==> src/rtl/conv_ifmap_addr_gen_v2.sv <==
// Dual-port ifmap address generator: walks every output window of every pass and
// presents two kernel-tap addresses per beat over a valid/ready handshake.
module conv_ifmap_addr_gen_v2 #(
  parameter int ADDR_W     = 12,
  parameter int FM_W       = 5,
  parameter int FM_H       = 5,
  parameter int K          = 3,
  parameter int STRIDE     = 1,
  parameter int PAD        = 0,
  parameter int CH_PER_MEM = 1,
  parameter int MEM_GROUPS = 1,
  parameter int PASSES     = 1,
  localparam int MS_W      = (MEM_GROUPS > 1) ? $clog2(MEM_GROUPS) : 1
) (
  input  logic              clk,
  input  logic              reset,
  input  logic              start_i,
  input  logic              ready_i,
  output logic              valid_o,
  output logic [ADDR_W-1:0] addr_a_o,
  output logic [ADDR_W-1:0] addr_b_o,
  output logic              pad_a_o,
  output logic              pad_b_o,
  output logic              b_valid_o,
  output logic [MS_W-1:0]   mem_sel_o,
  output logic              window_last_o,
  output logic              frame_last_o,
  output logic              busy_o,
  output logic              done_o,
  output logic [1:0]        dbg_state_o
);

  // Handshake: a beat transfers on a rising edge where valid_o && ready_i; while
  // valid_o && !ready_i every beat output holds; ready_i is ignored while valid_o=0.

  localparam int OW    = (FM_W + 2 * PAD - K) / STRIDE + 1;
  localparam int OH    = (FM_H + 2 * PAD - K) / STRIDE + 1;
  localparam int TAPS  = K * K;
  localparam int BEATS = (TAPS + 1) / 2;
  localparam int CW    = 16;
  localparam int SW    = ADDR_W + 2;

  typedef enum logic [1:0] {
    S_IDLE = 2'd0,
    S_RUN  = 2'd1,
    S_DONE = 2'd2
  } state_e;

  typedef struct packed {
    logic              pad;
    logic [ADDR_W-1:0] addr;
  } tap_t;

  state_e        state_q, state_d;
  logic [CW-1:0] n_q, n_d;
  logic [CW-1:0] ch_q, ch_d;
  logic [CW-1:0] grp_q, grp_d;
  logic [CW-1:0] j_q, j_d;
  logic [CW-1:0] i_q, i_d;
  logic [CW-1:0] pass_q, pass_d;

  logic n_last, ch_last, grp_last, j_last, i_last, pass_last;
  logic win_last, frm_last;
  logic run;
  logic [CW-1:0] tap_a_idx, tap_b_idx;
  logic b_exists;
  tap_t tap_a, tap_b;

  // Row/column are signed so taps above or left of the map fall into padding.
  function automatic tap_t tap_addr(input logic [CW-1:0] t, input logic [CW-1:0] i,
                                    input logic [CW-1:0] j, input logic [CW-1:0] ch);
    logic signed [SW-1:0] row;
    logic signed [SW-1:0] col;
    tap_t r;
    row = SW'(i * STRIDE) + SW'(t / K) - SW'(PAD);
    col = SW'(j * STRIDE) + SW'(t % K) - SW'(PAD);
    r.pad = row[SW-1] || (row >= SW'(FM_H)) || col[SW-1] || (col >= SW'(FM_W));
    r.addr = r.pad ? '0 : ADDR_W'(ch * FM_W * FM_H) + ADDR_W'(row * FM_W) + ADDR_W'(col);
    return r;
  endfunction

  assign n_last    = (n_q == CW'(BEATS - 1));
  assign ch_last   = (ch_q == CW'(CH_PER_MEM - 1));
  assign grp_last  = (grp_q == CW'(MEM_GROUPS - 1));
  assign j_last    = (j_q == CW'(OW - 1));
  assign i_last    = (i_q == CW'(OH - 1));
  assign pass_last = (pass_q == CW'(PASSES - 1));
  assign win_last  = n_last && ch_last && grp_last;
  assign frm_last  = win_last && j_last && i_last && pass_last;

  always_ff @(posedge clk or posedge reset) begin
    if (reset) begin
      state_q <= S_IDLE;
      n_q     <= '0;
      ch_q    <= '0;
      grp_q   <= '0;
      j_q     <= '0;
      i_q     <= '0;
      pass_q  <= '0;
    end else begin
      state_q <= state_d;
      n_q     <= n_d;
      ch_q    <= ch_d;
      grp_q   <= grp_d;
      j_q     <= j_d;
      i_q     <= i_d;
      pass_q  <= pass_d;
    end
  end

  always_comb begin
    state_d = state_q;
    n_d     = n_q;
    ch_d    = ch_q;
    grp_d   = grp_q;
    j_d     = j_q;
    i_d     = i_q;
    pass_d  = pass_q;
    case (state_q)
      S_IDLE: begin
        if (start_i) begin
          state_d = S_RUN;
          n_d     = '0;
          ch_d    = '0;
          grp_d   = '0;
          j_d     = '0;
          i_d     = '0;
          pass_d  = '0;
        end
      end
      S_RUN: begin
        if (ready_i) begin
          // Odometer advance; on the final beat every counter wraps back to 0.
          if (!n_last) begin
            n_d = n_q + 1'b1;
          end else begin
            n_d = '0;
            if (!ch_last) begin
              ch_d = ch_q + 1'b1;
            end else begin
              ch_d = '0;
              if (!grp_last) begin
                grp_d = grp_q + 1'b1;
              end else begin
                grp_d = '0;
                if (!j_last) begin
                  j_d = j_q + 1'b1;
                end else begin
                  j_d = '0;
                  if (!i_last) begin
                    i_d = i_q + 1'b1;
                  end else begin
                    i_d    = '0;
                    pass_d = pass_last ? '0 : pass_q + 1'b1;
                  end
                end
              end
            end
          end
          if (frm_last) state_d = S_DONE;
        end
      end
      S_DONE:  state_d = S_IDLE;
      default: state_d = S_IDLE;
    endcase
  end

  assign run       = (state_q == S_RUN);
  assign tap_a_idx = {n_q[CW-2:0], 1'b0};
  assign tap_b_idx = {n_q[CW-2:0], 1'b1};
  assign b_exists  = (tap_b_idx < CW'(TAPS));

  always_comb begin
    tap_a = tap_addr(tap_a_idx, i_q, j_q, ch_q);
    tap_b = tap_addr(tap_b_idx, i_q, j_q, ch_q);
  end

  // Beat outputs decode straight from registered counters, zeroed outside RUN.
  assign valid_o       = run;
  assign addr_a_o      = run ? tap_a.addr : '0;
  assign pad_a_o       = run && tap_a.pad;
  assign b_valid_o     = run && b_exists;
  assign addr_b_o      = (run && b_exists) ? tap_b.addr : '0;
  assign pad_b_o       = run && b_exists && tap_b.pad;
  assign mem_sel_o     = run ? grp_q[MS_W-1:0] : '0;
  assign window_last_o = run && win_last;
  assign frame_last_o  = run && frm_last;
  assign busy_o        = (state_q != S_IDLE);
  assign done_o        = (state_q == S_DONE);
  assign dbg_state_o   = state_q;

endmodule
==> config.mk <==
export PLATFORM = ihp-sg13g2
export DESIGN_NAME = conv_ifmap_addr_gen_v2
export DESIGN_NICKNAME = d
export VERILOG_FILES = /design/src/rtl/conv_ifmap_addr_gen_v2.sv
export SDC_FILE = /design/constraint.sdc
export NUM_CORES = 1
export LEC_CHECK = 0
export BUFFER_PORTS_ARGS = -buffer_cell sg13g2_buf_2
export CORE_ASPECT_RATIO = 0.5
export CORE_UTILIZATION = 45
export CTS_BUF_LIST = sg13g2_buf_4 sg13g2_buf_8 sg13g2_buf_16
export CTS_CLUSTER_DIAMETER = 40
export DETAILED_ROUTE_END_ITERATION = 8
export PLACE_DENSITY = 0.61
export SYNTH_ARGS = -nofsm -noshare
export SYNTH_HDL_FRONTEND = slang
export SYNTH_SLANG_ARGS = --single-unit
==> constraint.sdc <==
create_clock -name clk -period 5.85 [get_ports clk]
set_clock_uncertainty 0.05 [all_clocks]
set_input_delay 1.17 -clock clk [delete_from_list [all_inputs] [get_ports clk]]
set_output_delay 1.17 -clock clk [all_outputs]
set_load 0.03 [all_outputs]
==> ihp-sg13g2_excerpts/config.mk <==
# Excerpt of ihp-sg13g2/config.mk
# A value set with ?= is a default, which the design's own settings replace.
export DONT_USE_CELLS += \
sg13g2_lgcp_1 \
sg13g2_sighold \
sg13g2_slgcp_1 \
sg13g2_dfrbp_2
export IO_PLACER_V ?= Metal2
export IO_PLACER_H ?= Metal3
export MIN_ROUTING_LAYER    ?= Metal2
export MAX_ROUTING_LAYER    ?= Metal5
==> ihp-sg13g2_excerpts/tech.lef <==
# Excerpt of ihp-sg13g2/lef/sg13g2_tech.lef
LAYER Metal1
  TYPE ROUTING ;
  DIRECTION HORIZONTAL ;
  PITCH 0.42 ;
  WIDTH 0.16 ;
END Metal1
LAYER Metal2
  TYPE ROUTING ;
  DIRECTION VERTICAL ;
  PITCH 0.48 ;
  WIDTH 0.20 ;
END Metal2
LAYER Metal3
  TYPE ROUTING ;
  DIRECTION HORIZONTAL ;
  PITCH 0.42 ;
  WIDTH 0.20 ;
END Metal3
LAYER Metal4
  TYPE ROUTING ;
  DIRECTION VERTICAL ;
  PITCH 0.48 ;
  WIDTH 0.20 ;
END Metal4
LAYER Metal5
  TYPE ROUTING ;
  DIRECTION HORIZONTAL ;
  PITCH 0.42 ;
  WIDTH 0.20 ;
END Metal5
# Excerpt of ihp-sg13g2/lef/sg13g2_stdcell.lef
SITE CoreSite
  CLASS CORE ;
  SIZE 0.48 BY 3.78 ;
END CoreSite
==> ihp-sg13g2_excerpts/setRC.tcl <==
# Excerpt of ihp-sg13g2/setRC.tcl
# kohm/um and pF/um, for estimates until the routed wires are extracted.
set_layer_rc -layer Metal2 -resistance 2.53519E-03 -capacitance 1.69121E-04
set_layer_rc -layer Metal3 -resistance 1.54329E-03 -capacitance 1.82832E-04
set_layer_rc -layer Metal4 -resistance 6.31424E-04 -capacitance 1.66454E-04
set_layer_rc -layer Metal5 -resistance 6.84051E-04 -capacitance 8.57431E-05
set_wire_rc -signal -resistance 2.07259E-03 -capacitance 1.73072E-04
set_wire_rc -clock -resistance 2.48603E-03 -capacitance 1.44812E-04
==> ihp-sg13g2_excerpts/cells.lib <==
/* Parts of the Liberty data used for synthesis and timing (excerpt, values as in the source).
   Cells: for some kinds of gate, the type with the most total area after synthesis of run 1. Some
   cells of the worst setup path after layout of run 1 are included. Some of that path's arcs have
   their delay table, in full. Everything else is left out. */
/* ihp-sg13g2/lib/sg13g2_stdcell_typ_1p20V_25C.lib */
library (sg13g2_stdcell_typ_1p20V_25C) {
  delay_model : table_lookup;
  capacitive_load_unit (1,pf);
  leakage_power_unit : "1pW";
  time_unit : "1ns";
  voltage_unit : "1V";
  nom_temperature : 25;
  nom_voltage : 1.2;
  operating_conditions (sg13g2_stdcell_typ_1p20V_25C) {
    process : 1;
    temperature : 25;
    voltage : 1.2;
  }
  lu_table_template (TIMING_DELAY_7x7ds1) {
    variable_1 : input_net_transition;
    variable_2 : total_output_net_capacitance;
  }
  cell (sg13g2_and3_1) {
    area : 12.7008;
    pin (X) {
      direction : "output";
      function : "(A*B*C)";
      timing () {
        related_pin : "A";
        timing_sense : positive_unate;
        timing_type : combinational;
        cell_fall (TIMING_DELAY_7x7ds1) {
          index_1 ("0.0186, 0.0966, 0.174, 0.3294, 0.6408, 1.263, 2.5074");
          index_2 ("0.001, 0.0234, 0.039, 0.0648, 0.108, 0.18, 0.3");
          values ( \
            "0.0603311, 0.11736, 0.152359, 0.209954, 0.305861, 0.465554, 0.731839", \
            "0.0950463, 0.153547, 0.18865, 0.246168, 0.342223, 0.501956, 0.768754", \
            "0.117302, 0.177467, 0.212699, 0.270265, 0.366204, 0.526106, 0.792165", \
            "0.148083, 0.212674, 0.248002, 0.305694, 0.401699, 0.561547, 0.82798", \
            "0.188985, 0.262033, 0.298036, 0.355207, 0.450967, 0.610199, 0.876677", \
            "0.238122, 0.325056, 0.362373, 0.420243, 0.516256, 0.675306, 0.940994", \
            "0.29496, 0.403625, 0.446033, 0.507632, 0.604822, 0.764567, 1.03049" \
          );
        }
      }
    }
    pin (A) {
      direction : "input";
      capacitance : 0.00253572;
      rise_capacitance : 0.0025286;
      fall_capacitance : 0.00254283;
    }
    pin (B) {
      direction : "input";
      capacitance : 0.00251441;
      rise_capacitance : 0.00255653;
      fall_capacitance : 0.00247229;
    }
    pin (C) {
      direction : "input";
      capacitance : 0.00252248;
      rise_capacitance : 0.00257661;
      fall_capacitance : 0.00246835;
    }
  }
  cell (sg13g2_dfrbpq_1) {
    area : 48.9888;
    cell_leakage_power : 510.516;
    pin (Q) {
      direction : "output";
      function : "IQ";
    }
    pin (CLK) {
      direction : "input";
      capacitance : 0.00276968;
      rise_capacitance : 0.00296935;
      fall_capacitance : 0.00253673;
    }
    pin (D) {
      direction : "input";
      capacitance : 0.00141962;
      rise_capacitance : 0.00140953;
      fall_capacitance : 0.00142972;
    }
    pin (RESET_B) {
      direction : "input";
      capacitance : 0.00508666;
      rise_capacitance : 0.00509659;
      fall_capacitance : 0.00507838;
    }
    ff (IQ,IQN) {
      clear : "RESET_B'";
      clocked_on : "CLK";
      next_state : "D";
    }
  }
  cell (sg13g2_nor2_1) {
    area : 7.2576;
    cell_leakage_power : 82.9235;
    pin (Y) {
      direction : "output";
      function : "!(A+B)";
    }
    pin (A) {
      direction : "input";
      capacitance : 0.00304068;
      rise_capacitance : 0.00301218;
      fall_capacitance : 0.00306918;
    }
    pin (B) {
      direction : "input";
      capacitance : 0.00291906;
      rise_capacitance : 0.00299277;
      fall_capacitance : 0.00284534;
    }
  }
  cell (sg13g2_or3_1) {
    area : 12.7008;
    pin (X) {
      direction : "output";
      function : "(A+B+C)";
      timing () {
        related_pin : "A";
        timing_sense : positive_unate;
        timing_type : combinational;
        cell_fall (TIMING_DELAY_7x7ds1) {
          index_1 ("0.0186, 0.0966, 0.174, 0.3294, 0.6408, 1.263, 2.5074");
          index_2 ("0.001, 0.0234, 0.039, 0.0648, 0.108, 0.18, 0.3");
          values ( \
            "0.132965, 0.207909, 0.245782, 0.305111, 0.401713, 0.561634, 0.828192", \
            "0.159973, 0.235072, 0.273302, 0.332383, 0.429097, 0.589222, 0.855583", \
            "0.178827, 0.255109, 0.293378, 0.352727, 0.449475, 0.60967, 0.876495", \
            "0.206622, 0.286128, 0.324857, 0.384753, 0.481679, 0.642128, 0.908467", \
            "0.24427, 0.330144, 0.37013, 0.430836, 0.528326, 0.689079, 0.955634", \
            "0.289258, 0.387902, 0.430569, 0.492616, 0.591322, 0.751431, 1.01868", \
            "0.342983, 0.462711, 0.511699, 0.57969, 0.682165, 0.843963, 1.11106" \
          );
        }
      }
    }
    pin (A) {
      direction : "input";
      capacitance : 0.00259423;
      rise_capacitance : 0.00260481;
      fall_capacitance : 0.00258366;
    }
    pin (B) {
      direction : "input";
      capacitance : 0.00252763;
      rise_capacitance : 0.00256438;
      fall_capacitance : 0.00249088;
    }
    pin (C) {
      direction : "input";
      capacitance : 0.00240308;
      rise_capacitance : 0.00249939;
      fall_capacitance : 0.00230678;
    }
  }
  cell (sg13g2_xnor2_1) {
    area : 14.5152;
    cell_leakage_power : 194.767;
    pin (Y) {
      direction : "output";
      function : "!(A^B)";
    }
    pin (A) {
      direction : "input";
      capacitance : 0.00562179;
      rise_capacitance : 0.00565498;
      fall_capacitance : 0.0055886;
    }
    pin (B) {
      direction : "input";
      capacitance : 0.00508831;
      rise_capacitance : 0.00510961;
      fall_capacitance : 0.00506701;
    }
  }
}
## After elaboration in Yosys (flattened, before gate mapping)

Index checks and enable logic that the tools add are counted.

- Register bits: 98
- Input port bits: 4
- Output and inout port bits: 35
- Word-level logic and storage cells: 119

- Add/sub/neg operators: 14
- Multiply operators: 4
- Divide/modulo/power cells: 4
- $lt $le $gt $ge: 5
- Eq/ne operators: 13
- Muxes and demuxes: 43
- Reduce and logical (&&, ||, !) cells: 29

Operators by type and width:

| kind | count |
|---|---|
| $mux W16 | 28 |
| $pmux W16 S2 | 6 |
| $add A16 B1 Y16 const B | 6 |
| $div A16 B2 Y32 const B | 2 |
| $mod A16 B2 Y32 const B | 2 |
| $add A14 B14 Y14 | 4 |
| $ge A14 B4 Y1 const B | 4 |
| $add A12 B12 Y12 | 4 |
| $logic_not A16 Y1 | 3 |
| $mux W12 | 4 |
| $eq A16 B2 Y1 const B | 2 |
| $mul A14 B4 Y12 const B | 2 |
| $mul A16 B3 Y19 const B | 1 |
| $mul A19 B3 Y12 const B | 1 |
| $eq A16 B3 Y1 const B | 1 |
| $lt A16 B4 Y1 const B | 1 |
| $ne A2 B2 Y1 const B | 8 |
| $logic_and A1 B1 Y1 | 10 |
| $reduce_and A8 Y1 | 1 |
| $reduce_and A7 Y1 | 1 |
| $logic_or A1 B1 Y1 | 6 |
| $mux W2 | 3 |
| $reduce_and A3 Y1 | 2 |
| $reduce_and A6 Y1 | 1 |
| other kinds (8) | 9 |

## Logic depth before layout (Yosys ltp)

Gate-level depths: netlist of run 1.

- Depth in word-level cells: 9
- Gate-level depth with buffers: 36
- Gate-level depth less buffers: 24

## Worst setup path after synthesis of run 1

Ideal clock, no wire load.

- Kind: register to output
- Start point: register n_q[13]
- End point: output addr_a_o[10]
- Data arrival time: 4.074 ns
- Data required time: 4.630 ns
- Setup slack: 0.556 ns
- Cell stages (with the launch flop): 35
- Path buffers: 10
- Path through: dfrbpq_1 > buf_16 > nor2b_2 > buf_8 > or2_1 > a21oi_1 > a221oi_1 > buf_4 > mux2_2 > and4_1 > buf_8 > nor2_2 > buf_8 > or4_1 > and4_2 > buf_8 > o21ai_1 > buf_8 > mux2_1 > buf_4 > a21oi_1 > xor2_1 > buf_2 > xnor2_1 > and3_1 > a21oi_1 > and4_1 > buf_1 > a221oi_1 > or4_1 > a21oi_2 > o21ai_1 > nand3_1 > and4_1 > nor3_1

- Longest elaborated chain between the ends: 8
- Elaborated cells on any way between the ends: 14
- Classes of those cells: add/sub: 4; mul: 1; div: 2; order compare: 2; mux: 2; reduce/logical: 3

Ends and longest elaborated chain:

| element | line | text |
|---|---|---|
| start: declaration | 55 | `logic [CW-1:0] n_q, n_d;` |
| start signal: assignment | 102 | `n_q <= n_d;` |
| branches (longest 6 deep; another with $div A16 B2 Y32) | -- |  |
| $mux W12 (*) | 78 | `r.addr = r.pad ? '0 : ADDR_W'(ch * FM_W * FM_H) + ADDR_W'(row * FM_W) + ADDR_W'(col);` |
| $mux W12 (*) | 180 | `assign addr_a_o = run ? tap_a.addr : '0;` |
| end: declaration | 20 | `output logic [ADDR_W-1:0] addr_a_o,` |

Mark *: on every way between the ends.

## Final worst setup path of run 1

- Start point: register n_q[11]
- End point: output addr_b_o[10]

- Longest elaborated chain between the ends: 8
- Elaborated cells on any way between the ends: 16
- Classes of those cells: add/sub: 4; mul: 1; div: 2; order compare: 3; mux: 2; reduce/logical: 4

Ends and longest elaborated chain:

| element | line | text |
|---|---|---|
| branches (longest 7 deep; another with $div A16 B2 Y32) | -- |  |
| $mux W12 (*) | 183 | `assign addr_b_o = (run && b_exists) ? tap_b.addr : '0;` |
| end: declaration | 21 | `output logic [ADDR_W-1:0] addr_b_o,` |

Marked as above.

## Use of the excerpt's cells after synthesis of run 1

Cells by type:

| cell type | count | area (sq um) |
|---|---|---|
| dfrbpq_1 | 98 | 4,800.9 |
| xnor2_1 | 206 | 2,990.1 |
| nor2_1 | 250 | 1,814.4 |
| and3_1 | 24 | 304.8 |
| or3_1 | 16 | 203.2 |
| types not in the excerpt (40) | 1,587 | 15,736.6 |
| total | 2,181 | 25,850.1 |

## Cell delays on the worst setup path of the routed design of run 1

Loads are pin plus wire capacitance. Wire resistance can move a delay away from a plain table lookup.

- Kind: register to output
- Launch clock arrival: 0.2160 ns

Arcs:

| cell type | arc | transitions | wire delay to the input (ns) | input transition (ns) | fanout | load capacitance (pF) | arc delay (ns) | arrival at the output (ns) |
|---|---|---|---|---|---|---|---|---|
| dfrbpq_2 | CLK -> Q | rise -> fall | 0.0000 | 0.0257 | 6 | 0.0342 | 0.2150 | 0.4309 |
| buf_8 | A -> X | fall -> fall | 0.0007 | 0.0650 | 6 | 0.0260 | 0.0939 | 0.5255 |
| and2_2 | A -> X | fall -> fall | 0.0004 | 0.0263 | 3 | 0.0106 | 0.0870 | 0.6129 |
| nand3_1 | B -> Y | fall -> rise | 0.0000 | 0.0319 | 3 | 0.0123 | 0.0675 | 0.6805 |
| nand3_1 | C -> Y | rise -> fall | 0.0001 | 0.0718 | 1 | 0.0052 | 0.1008 | 0.7814 |
| a221oi_1 | B1 -> Y | fall -> rise | 0.0000 | 0.0775 | 2 | 0.0099 | 0.1964 | 0.9778 |
| buf_2 | A -> X | rise -> rise | 0.0001 | 0.1860 | 6 | 0.0353 | 0.1747 | 1.1526 |
| mux2_2 | S -> X | rise -> fall | 0.0007 | 0.0841 | 2 | 0.0069 | 0.1982 | 1.3515 |
| and4_2 | D -> X | fall -> fall | 0.0000 | 0.0427 | 2 | 0.0107 | 0.1154 | 1.4669 |
| buf_1 | A -> X | fall -> fall | 0.0001 | 0.0344 | 6 | 0.0278 | 0.1246 | 1.5916 |
| nor4_2 | B -> Y | fall -> rise | 0.0003 | 0.0921 | 2 | 0.0138 | 0.2074 | 1.7993 |
| or2_2 | A -> X | rise -> rise | 0.0002 | 0.1739 | 6 | 0.0355 | 0.1920 | 1.9916 |
| (+9 left out) | -- | -- | -- | -- | -- | -- | -- | -- |
| or3_1 | A -> X | fall -> fall | 0.0000 | 0.0442 | 5 | 0.0202 | 0.2061 | 3.1828 |
| and2_1 | B -> X | fall -> fall | 0.0002 | 0.0886 | 1 | 0.0038 | 0.1009 | 3.2840 |
| a221oi_1 | A1 -> Y | fall -> rise | 0.0000 | 0.0247 | 2 | 0.0119 | 0.2068 | 3.4908 |
| o21ai_1 | A1 -> Y | rise -> fall | 0.0002 | 0.2088 | 2 | 0.0086 | 0.1364 | 3.6274 |
| a221oi_1 | B2 -> Y | fall -> rise | 0.0001 | 0.0877 | 2 | 0.0134 | 0.2447 | 3.8722 |
| o21ai_1 | A2 -> Y | rise -> fall | 0.0002 | 0.2278 | 2 | 0.0076 | 0.1195 | 3.9919 |
| buf_1 | A -> X | fall -> fall | 0.0000 | 0.0766 | 1 | 0.0070 | 0.0922 | 4.0842 |
| a21oi_2 | A2 -> Y | fall -> rise | 0.0001 | 0.0324 | 2 | 0.0116 | 0.0872 | 4.1714 |
| o21ai_1 | A1 -> Y | rise -> fall | 0.0000 | 0.0743 | 2 | 0.0109 | 0.1102 | 4.2817 |
| and3_1 | A -> X | fall -> fall | 0.0001 | 0.0904 | 1 | 0.0079 | 0.1102 | 4.3920 |
| nor3_2 | B -> Y | fall -> rise | 0.0001 | 0.0364 | 1 | 0.0098 | 0.1096 | 4.5017 |
| buf_8 | A -> X | rise -> rise | 0.0001 | 0.0987 | 1 | 0.0320 | 0.1065 | 4.6083 |

- Data arrival time: 4.6087 ns
- Data required time: 4.6300 ns
- Setup slack: 0.0213 ns

==> impl_results.md, run 1 <==
* Status: finished, violations left
* Failing checks: max-fanout violations
* Post-placement cell count at 2142
* Metal4 wire len at 2490 um
* Slowest Stage Delay on Critical Path at between 0.2 and 0.25 ns
* Final min period at roughly 6 ns
* CP Capture Type: output port
* Die Footprint at roughly 76000 um^2
* Max-fanout violation count at 1
* GRT overflow at 0
* Startpoint class of the critical path: register
* Setup Viol. Count Final at 0
* Die width at roughly 370 um
* ANT nets after route at 0
* Setup TNS Final at 0 ns
* Critical path class: reg2out
* Share of layout cells above drive strength 1 at 11.88%
* Max clock buf depth at 2
* Worst-skew pair later-pin latency at between 0.2 and 0.25 ns
* Core footprint at 56280 um^2
* Crit path DAT at roughly 4.6 ns
* Die Ht at roughly 200 um
* Global-route wire length before repair at around 89000 um
* Final Hold Fails at 0
* Cell count after synthesis at around 2200
* Post-Syn Area per Cell at 11.85 um^2
* Worst Max-Slew Pin Slew at around 0.91 ns
* Root Driver: buf_16
* FP Rows at 44
* CTS tree: done
* Io pins at 39
* Crit path buf inv count at 8
* Antenna violations before repair at 0
* Vias at around 15000
* Slew headroom at 63.62%
* Largest net degree at the start of global routing at 17
* Hold_ws at 0.2541 ns
* Crit-path slowest cell: a221oi_1
* Initial Util at between 40% and 50%
* NumNets Final at 2366
* Hold-fix buffers at CTS at 0
* # Taps at 0
* Post-route DRC violation count at 0
* Slew Viols, Final at 0
* Netlist Area Pre-Place at around 26000 um^2
* Tcrit/Tclk final at between 90% and 100%
* WL Metal2 at roughly 28000 um
* Htree depth at 4
* CP dominant cell by count: o21ai_1
* Critical Path Fanout Max at 6
* Vias in the first global route at approximately 14000
* Min-delay worst type: reg2reg
* Vias/cell at 6.389
* Fmax achieved at roughly 0.17 GHz
* Synth Net Count at approximately 2200
* CTS clk-pin slew, worst paths at 0.03 ns
* R2r worst-path depth at 20
* Total track usage at about a tenth
* Yosys cell types at 45
* Final wirelength at 58720 um
* CP required at roughly 4.6 ns
* Unrepaired setup endpoints after global routing: yes
* Routed length on Metal3 at between 20000 and 30000 um
* Max Cap Viol at 0
* Port buffer count at 38
* Main flop type after synthesis: dfrbpq_1
* Flops & latches, synth at between 90 and 100
* Drt first pass iters at 5
* Warnings, synthesis at 1
* CP delay by family, top: simple AND/OR/NAND/NOR gates
* Final Wtd Congestion at 0.4851
* ANT cells at 0
* Number of stages on the worst setup path at 32
* Cell depth of the worst hold path at 1
* DP Wirelength at about 46000 um
* Drt wl/cell at about 25 um
* CTS Buf Count at 17
* CTS Sinks at approximately 100
* Area Overhead vs Synth at 9.685%
* Post-Layout Cell Count at approximately 2400
* Drt initial violations at roughly 1100
* Seq/Total Area, Yosys at a little under a fifth
flip-flops by register name, indices dropped and copies added, names as in the netlist:
name	flops
ch_q	16
n_q	16
pass_q	16
i_q	16
j_q	16
dbg_state_o	2
grp_q	16
timing repair:
| action | in CTS | in global routing |
|---|---|---|
| pin swaps | 43 | 124 |
| setup buffers | 80 | 130 |
| resized for setup | 28 | 144 |
| endpoints found under the setup margin | 24 | 26 |
synth_stat cells, types with 24 or more instances:
| cell type | number | area [um^2] |
|---|---|---|
| buf_2 | 41 | 372.0 |
| mux2_1 | 27 | 489.9 |
| xnor2_1 | 206 | 2990 |
| a21o_1 | 35 | 444.5 |
| nor3_1 | 59 | 535.2 |
| a22oi_1 | 40 | 433.9 |
| a221oi_1 | 47 | 682.2 |
| nor4_1 | 43 | 468.1 |
| buf_8 | 24 | 566.1 |
| dfrbpq_1 | 98 | 4801 |
| nor2b_1 | 29 | 263.1 |
| and3_1 | 24 | 304.8 |
| a21oi_1 | 131 | 1188 |
| nand3_1 | 79 | 716.7 |
| and2_1 | 69 | 626.0 |
| nand4_1 | 47 | 511.7 |
| xor2_1 | 68 | 987.0 |
| nand2_1 | 209 | 1517 |
| nand2b_1 | 43 | 390.1 |
| nor2_1 | 250 | 1814 |
| buf_1 | 196 | 1422 |
| inv_1 | 73 | 397.4 |
| or2_1 | 33 | 299.4 |
| o21ai_1 | 180 | 1633 |
final timing paths:
check                          startpoint             end  slack [ns]
hold / removal             dbg_state_o[1]  dbg_state_o[0]        0.25
hold reg to reg            dbg_state_o[1]  dbg_state_o[0]        0.25
setup / recovery                  n_q[11]    addr_b_o[10]        0.02
max in group asynchronous           reset          n_q[9]        3.44
setup reg to reg                   n_q[8]      pass_q[15]        1.99
min in group asynchronous           reset        ch_q[12]        1.29
cell families after synthesis:
family / synth area share (%)
DFF: 18.57
and+or+nand+nor: 33.07
xor gates and xnor gates: 15.39
muxes: 2.274
buffers and inverters: 13.02
AOI/OAI and AO/OA: 17.68
stage by stage:
stage                     worst slack [ns]  instance area, um^2  util, %
after detailed placement           -0.1450                24890    44.23
after global routing               -0.3604                28360    50.38
after floorplan                     0.5561                25850        -
after global placement            -0.04892                24890    44.23
after CTS                         0.003201                26490    47.07
final                              0.02132                28360    50.38
layer usage:
layer   vias to the layer above  part of all wire [%]  track usage [%]
Metal5                        -                 0.087                0
Metal2                     6992                    48            21.44
Metal1                     7741                     -                -
Metal3                      429                    47            16.69
Metal4                        5                   4.2           0.1050
layout make-up:
type / instances / area, um^2
Clock inverter: 14 / 76.20
Timing Repair Buffer: 451 / 4208
Inverter: 79 / 444.5
Clock buffer: 17 / 771.1
Multi-Input combinational cell: 1715 / 18050
Fill cell: 3498 / 27930
Sequential cell: 98 / 4808
layout by cell type (no fill, tap or decap), types with 14 or more instances in the layout:
cell and count:
buf_1 318, nor2_1 229, xnor2_1 206, nand2_1 200
o21ai_1 180, a21oi_1 118, dfrbpq_1 94, inv_1 87
buf_2 86, nand3_1 79, xor2_1 68, and2_1 64
nor3_1 53, nand4_1 47, a221oi_1 47, nand2b_1 43
a22oi_1 40, buf_8 38, a21o_1 35, nor4_1 33
or2_1 31, nor2_2 28, nor2b_1 27, and3_1 24
mux2_1 24, a21oi_2 24, buf_16 20, or3_1 16
nor4_2 16, nand2_2 14
Power of run 1 is not shown: default switching activity piles up to over one toggle a cycle in this logic, so the estimate is an artifact.
==> run 2, diff against run 1 <==
Settings changed: CORE_MARGIN set to 25, SETUP_SLACK_MARGIN set to 0.3.
==> impl_results.md, run 2 (synthesis results as in run 1) <==
* Root Driver: buf_16
* Area Overhead vs Synth at 9.973%
* DP Wirelength at around 45000 um
* ANT cells at 0
* Max Cap Viol at 0
* Startpoint class of the critical path: register
* CP Capture Type: output port
* Core footprint at between 50000 and 60000 um^2
* Drt initial violations at about 1100
* Max clock buf depth at 2
* Crit-path slowest cell: a221oi_1
* Slowest Stage Delay on Critical Path at 0.24 ns
* Die Footprint at between 80000 and 90000 um^2
* Final Wtd Congestion at around 0.49
* Drt wl/cell at between 20 and 25 um
* Total track usage at 8.572%
* FP Rows at 44
* Critical path class: reg2out
* GRT overflow at 0
* Port buffer count at 38
* CTS Buf Count at 17
* Vias in the first global route at approximately 15000
* Slew headroom at 73.63%
* CTS tree: done
* R2R setup slack at slightly below 2 ns
* Dpl cell area at 24930 um^2
* Status: finished, violations left
* Vias/cell at approximately 6.3
* # Taps at 0
* Critical Path Fanout Max at 7
* Final wirelength at between 50000 and 60000 um
* Commonest non-fill, non-tap cells in the layout: buf_1 (361), nor2_1 (233), xnor2_1 (206)
* Post-placement cell count at ~2100
* Io pins at 39
* Tcrit/Tclk final at 101.6%
* Antenna violations before repair at 0
* NumNets Final at approximately 2400
* Final Instance Area at about 28000 um^2
* Htree depth at 4
* Commonest non-fill, non-tap cell in the layout: buf_1
* Reg-to-reg startpoint: n_q[2]
* Drt first pass iters at 5
* Largest net degree at the start of global routing at 17
* Post-route DRC violation count at 0
* CTS clk-pin slew, worst paths at approximately 0.03 ns
* Worst-skew pair later-pin latency at approximately 0.22 ns
* Worst Max-Slew Pin Slew at ~0.66 ns
* Final Hold Fails at 0
* Min-delay worst type: reg2reg
* GR Util Metal3 at between 10% and 20%
* Fmax achieved at between 0.15 and 0.2 GHz
* GRT busiest layer: Metal2
* Hold-fix buffers at CTS at 0
* CP dominant cell by count: buf_1
* GR Layer Usage Metal4 at 0.1041%
* Slew Viols, Final at 0
* Die width at 389.0 um
* Crit path from: n_q[12]
* CTS Sinks at between 90 and 100
* Die Ht at around 220 um
* Final core occ at between 50 and 60%
* Setup WS post-layout at -0.09179 ns
* Failing checks: max-fanout violations, negative setup slack
* Setup Viol. Count Final at 1
* ANT nets after route at 0
* Metal2 Track Usage GR at around a fifth
* Final min period at approximately 5.9 ns
* Share of layout cells above drive strength 1 at between 10% and 20%
* Unrepaired setup endpoints after global routing: yes
* Post-Layout Cell Count at 2414
* Max-fanout violation count at 1
* CP required at around 4.6 ns
* CP Capture Point: addr_b_o[2]
* Reg2reg end: pass_q[15]
* Crit path DAT at roughly 4.7 ns
* Initial Util at a little under half
* Setup TNS Final at -0.09179 ns
* Vias at about 15000
* Global-route wire length before repair at approximately 91000 um
* R2r worst-path depth at 20
==> run 2: changes by cell type in the layout (fill, tap and decap cells not counted), sizes merged <==
cell / delta
buf: +40
==> run 2: repair_timing <==
item | 4_1_cts | 5_1_grt
setup buffers | 168 | 72
setup endpoints to repair | 26 | 26
resized for setup | 104 | 59
pin swaps | 102 | 58
==> run 2: worst min path at each step <==
stage              startpoint        endpoint  slack (ns)  depth (start not counted)
2_1_floorplan        ch_q[12]        ch_q[12]        0.23                          1
3_3_place_gp   dbg_state_o[1]  dbg_state_o[0]        0.25                          1
6_report             ch_q[12]        ch_q[12]        0.25                          1
3_5_place_dp         ch_q[12]        ch_q[12]        0.25                          1
4_1_cts              ch_q[12]        ch_q[12]        0.26                          1
5_1_grt              ch_q[12]        ch_q[12]        0.27                          1
==> run 2: critical path, delay by kind of cell, from the launching register on <==
| family | cells | cell delay, ns |
|---|---|---|
| AO/OA/AOI/OAI | 5 | 0.69 |
| buffers and inverters | 24 | 2.01 |
| XOR/XNOR | 2 | 0.21 |
| multiplexers | 6 | 0.97 |
| flip-flops | 1 | 0.22 |
| AND/OR/NAND/NOR | 4 | 0.41 |
==> run 2: layout make-up <==
| class | count | area, um^2 |
|---|---|---|
| clock buffers | 17 | 771.1 |
| fillers | 3426 | 27850 |
| repair buffers | 491 | 4307 |
| inverters | 79 | 444.5 |
| flip-flops and latches | 98 | 4810 |
| clock inverters | 14 | 76.20 |
| multi-input cells | 1715 | 18020 |
==> run 2: metrics by stage <==
stage	hold slack (ns)	setup slack, ns
global route	0.2657	-0.3992
CTS	0.2570	0.1582
floorplan	0.2305	0.5561
detailed placement	0.2505	-0.4037
global placement	0.2495	-0.3505
finish	0.2526	-0.09179
==> run 2: routing by layer <==
layer   up-vias  part of all wire (%)  routed length (um)
Metal1     7831                     -                   -
Metal2     6935                    49               28750
Metal3      515                    46               27250
Metal4       14                   5.1                3042
Metal5        -                  0.11                  65
Power of run 2 is left out for the same reason.
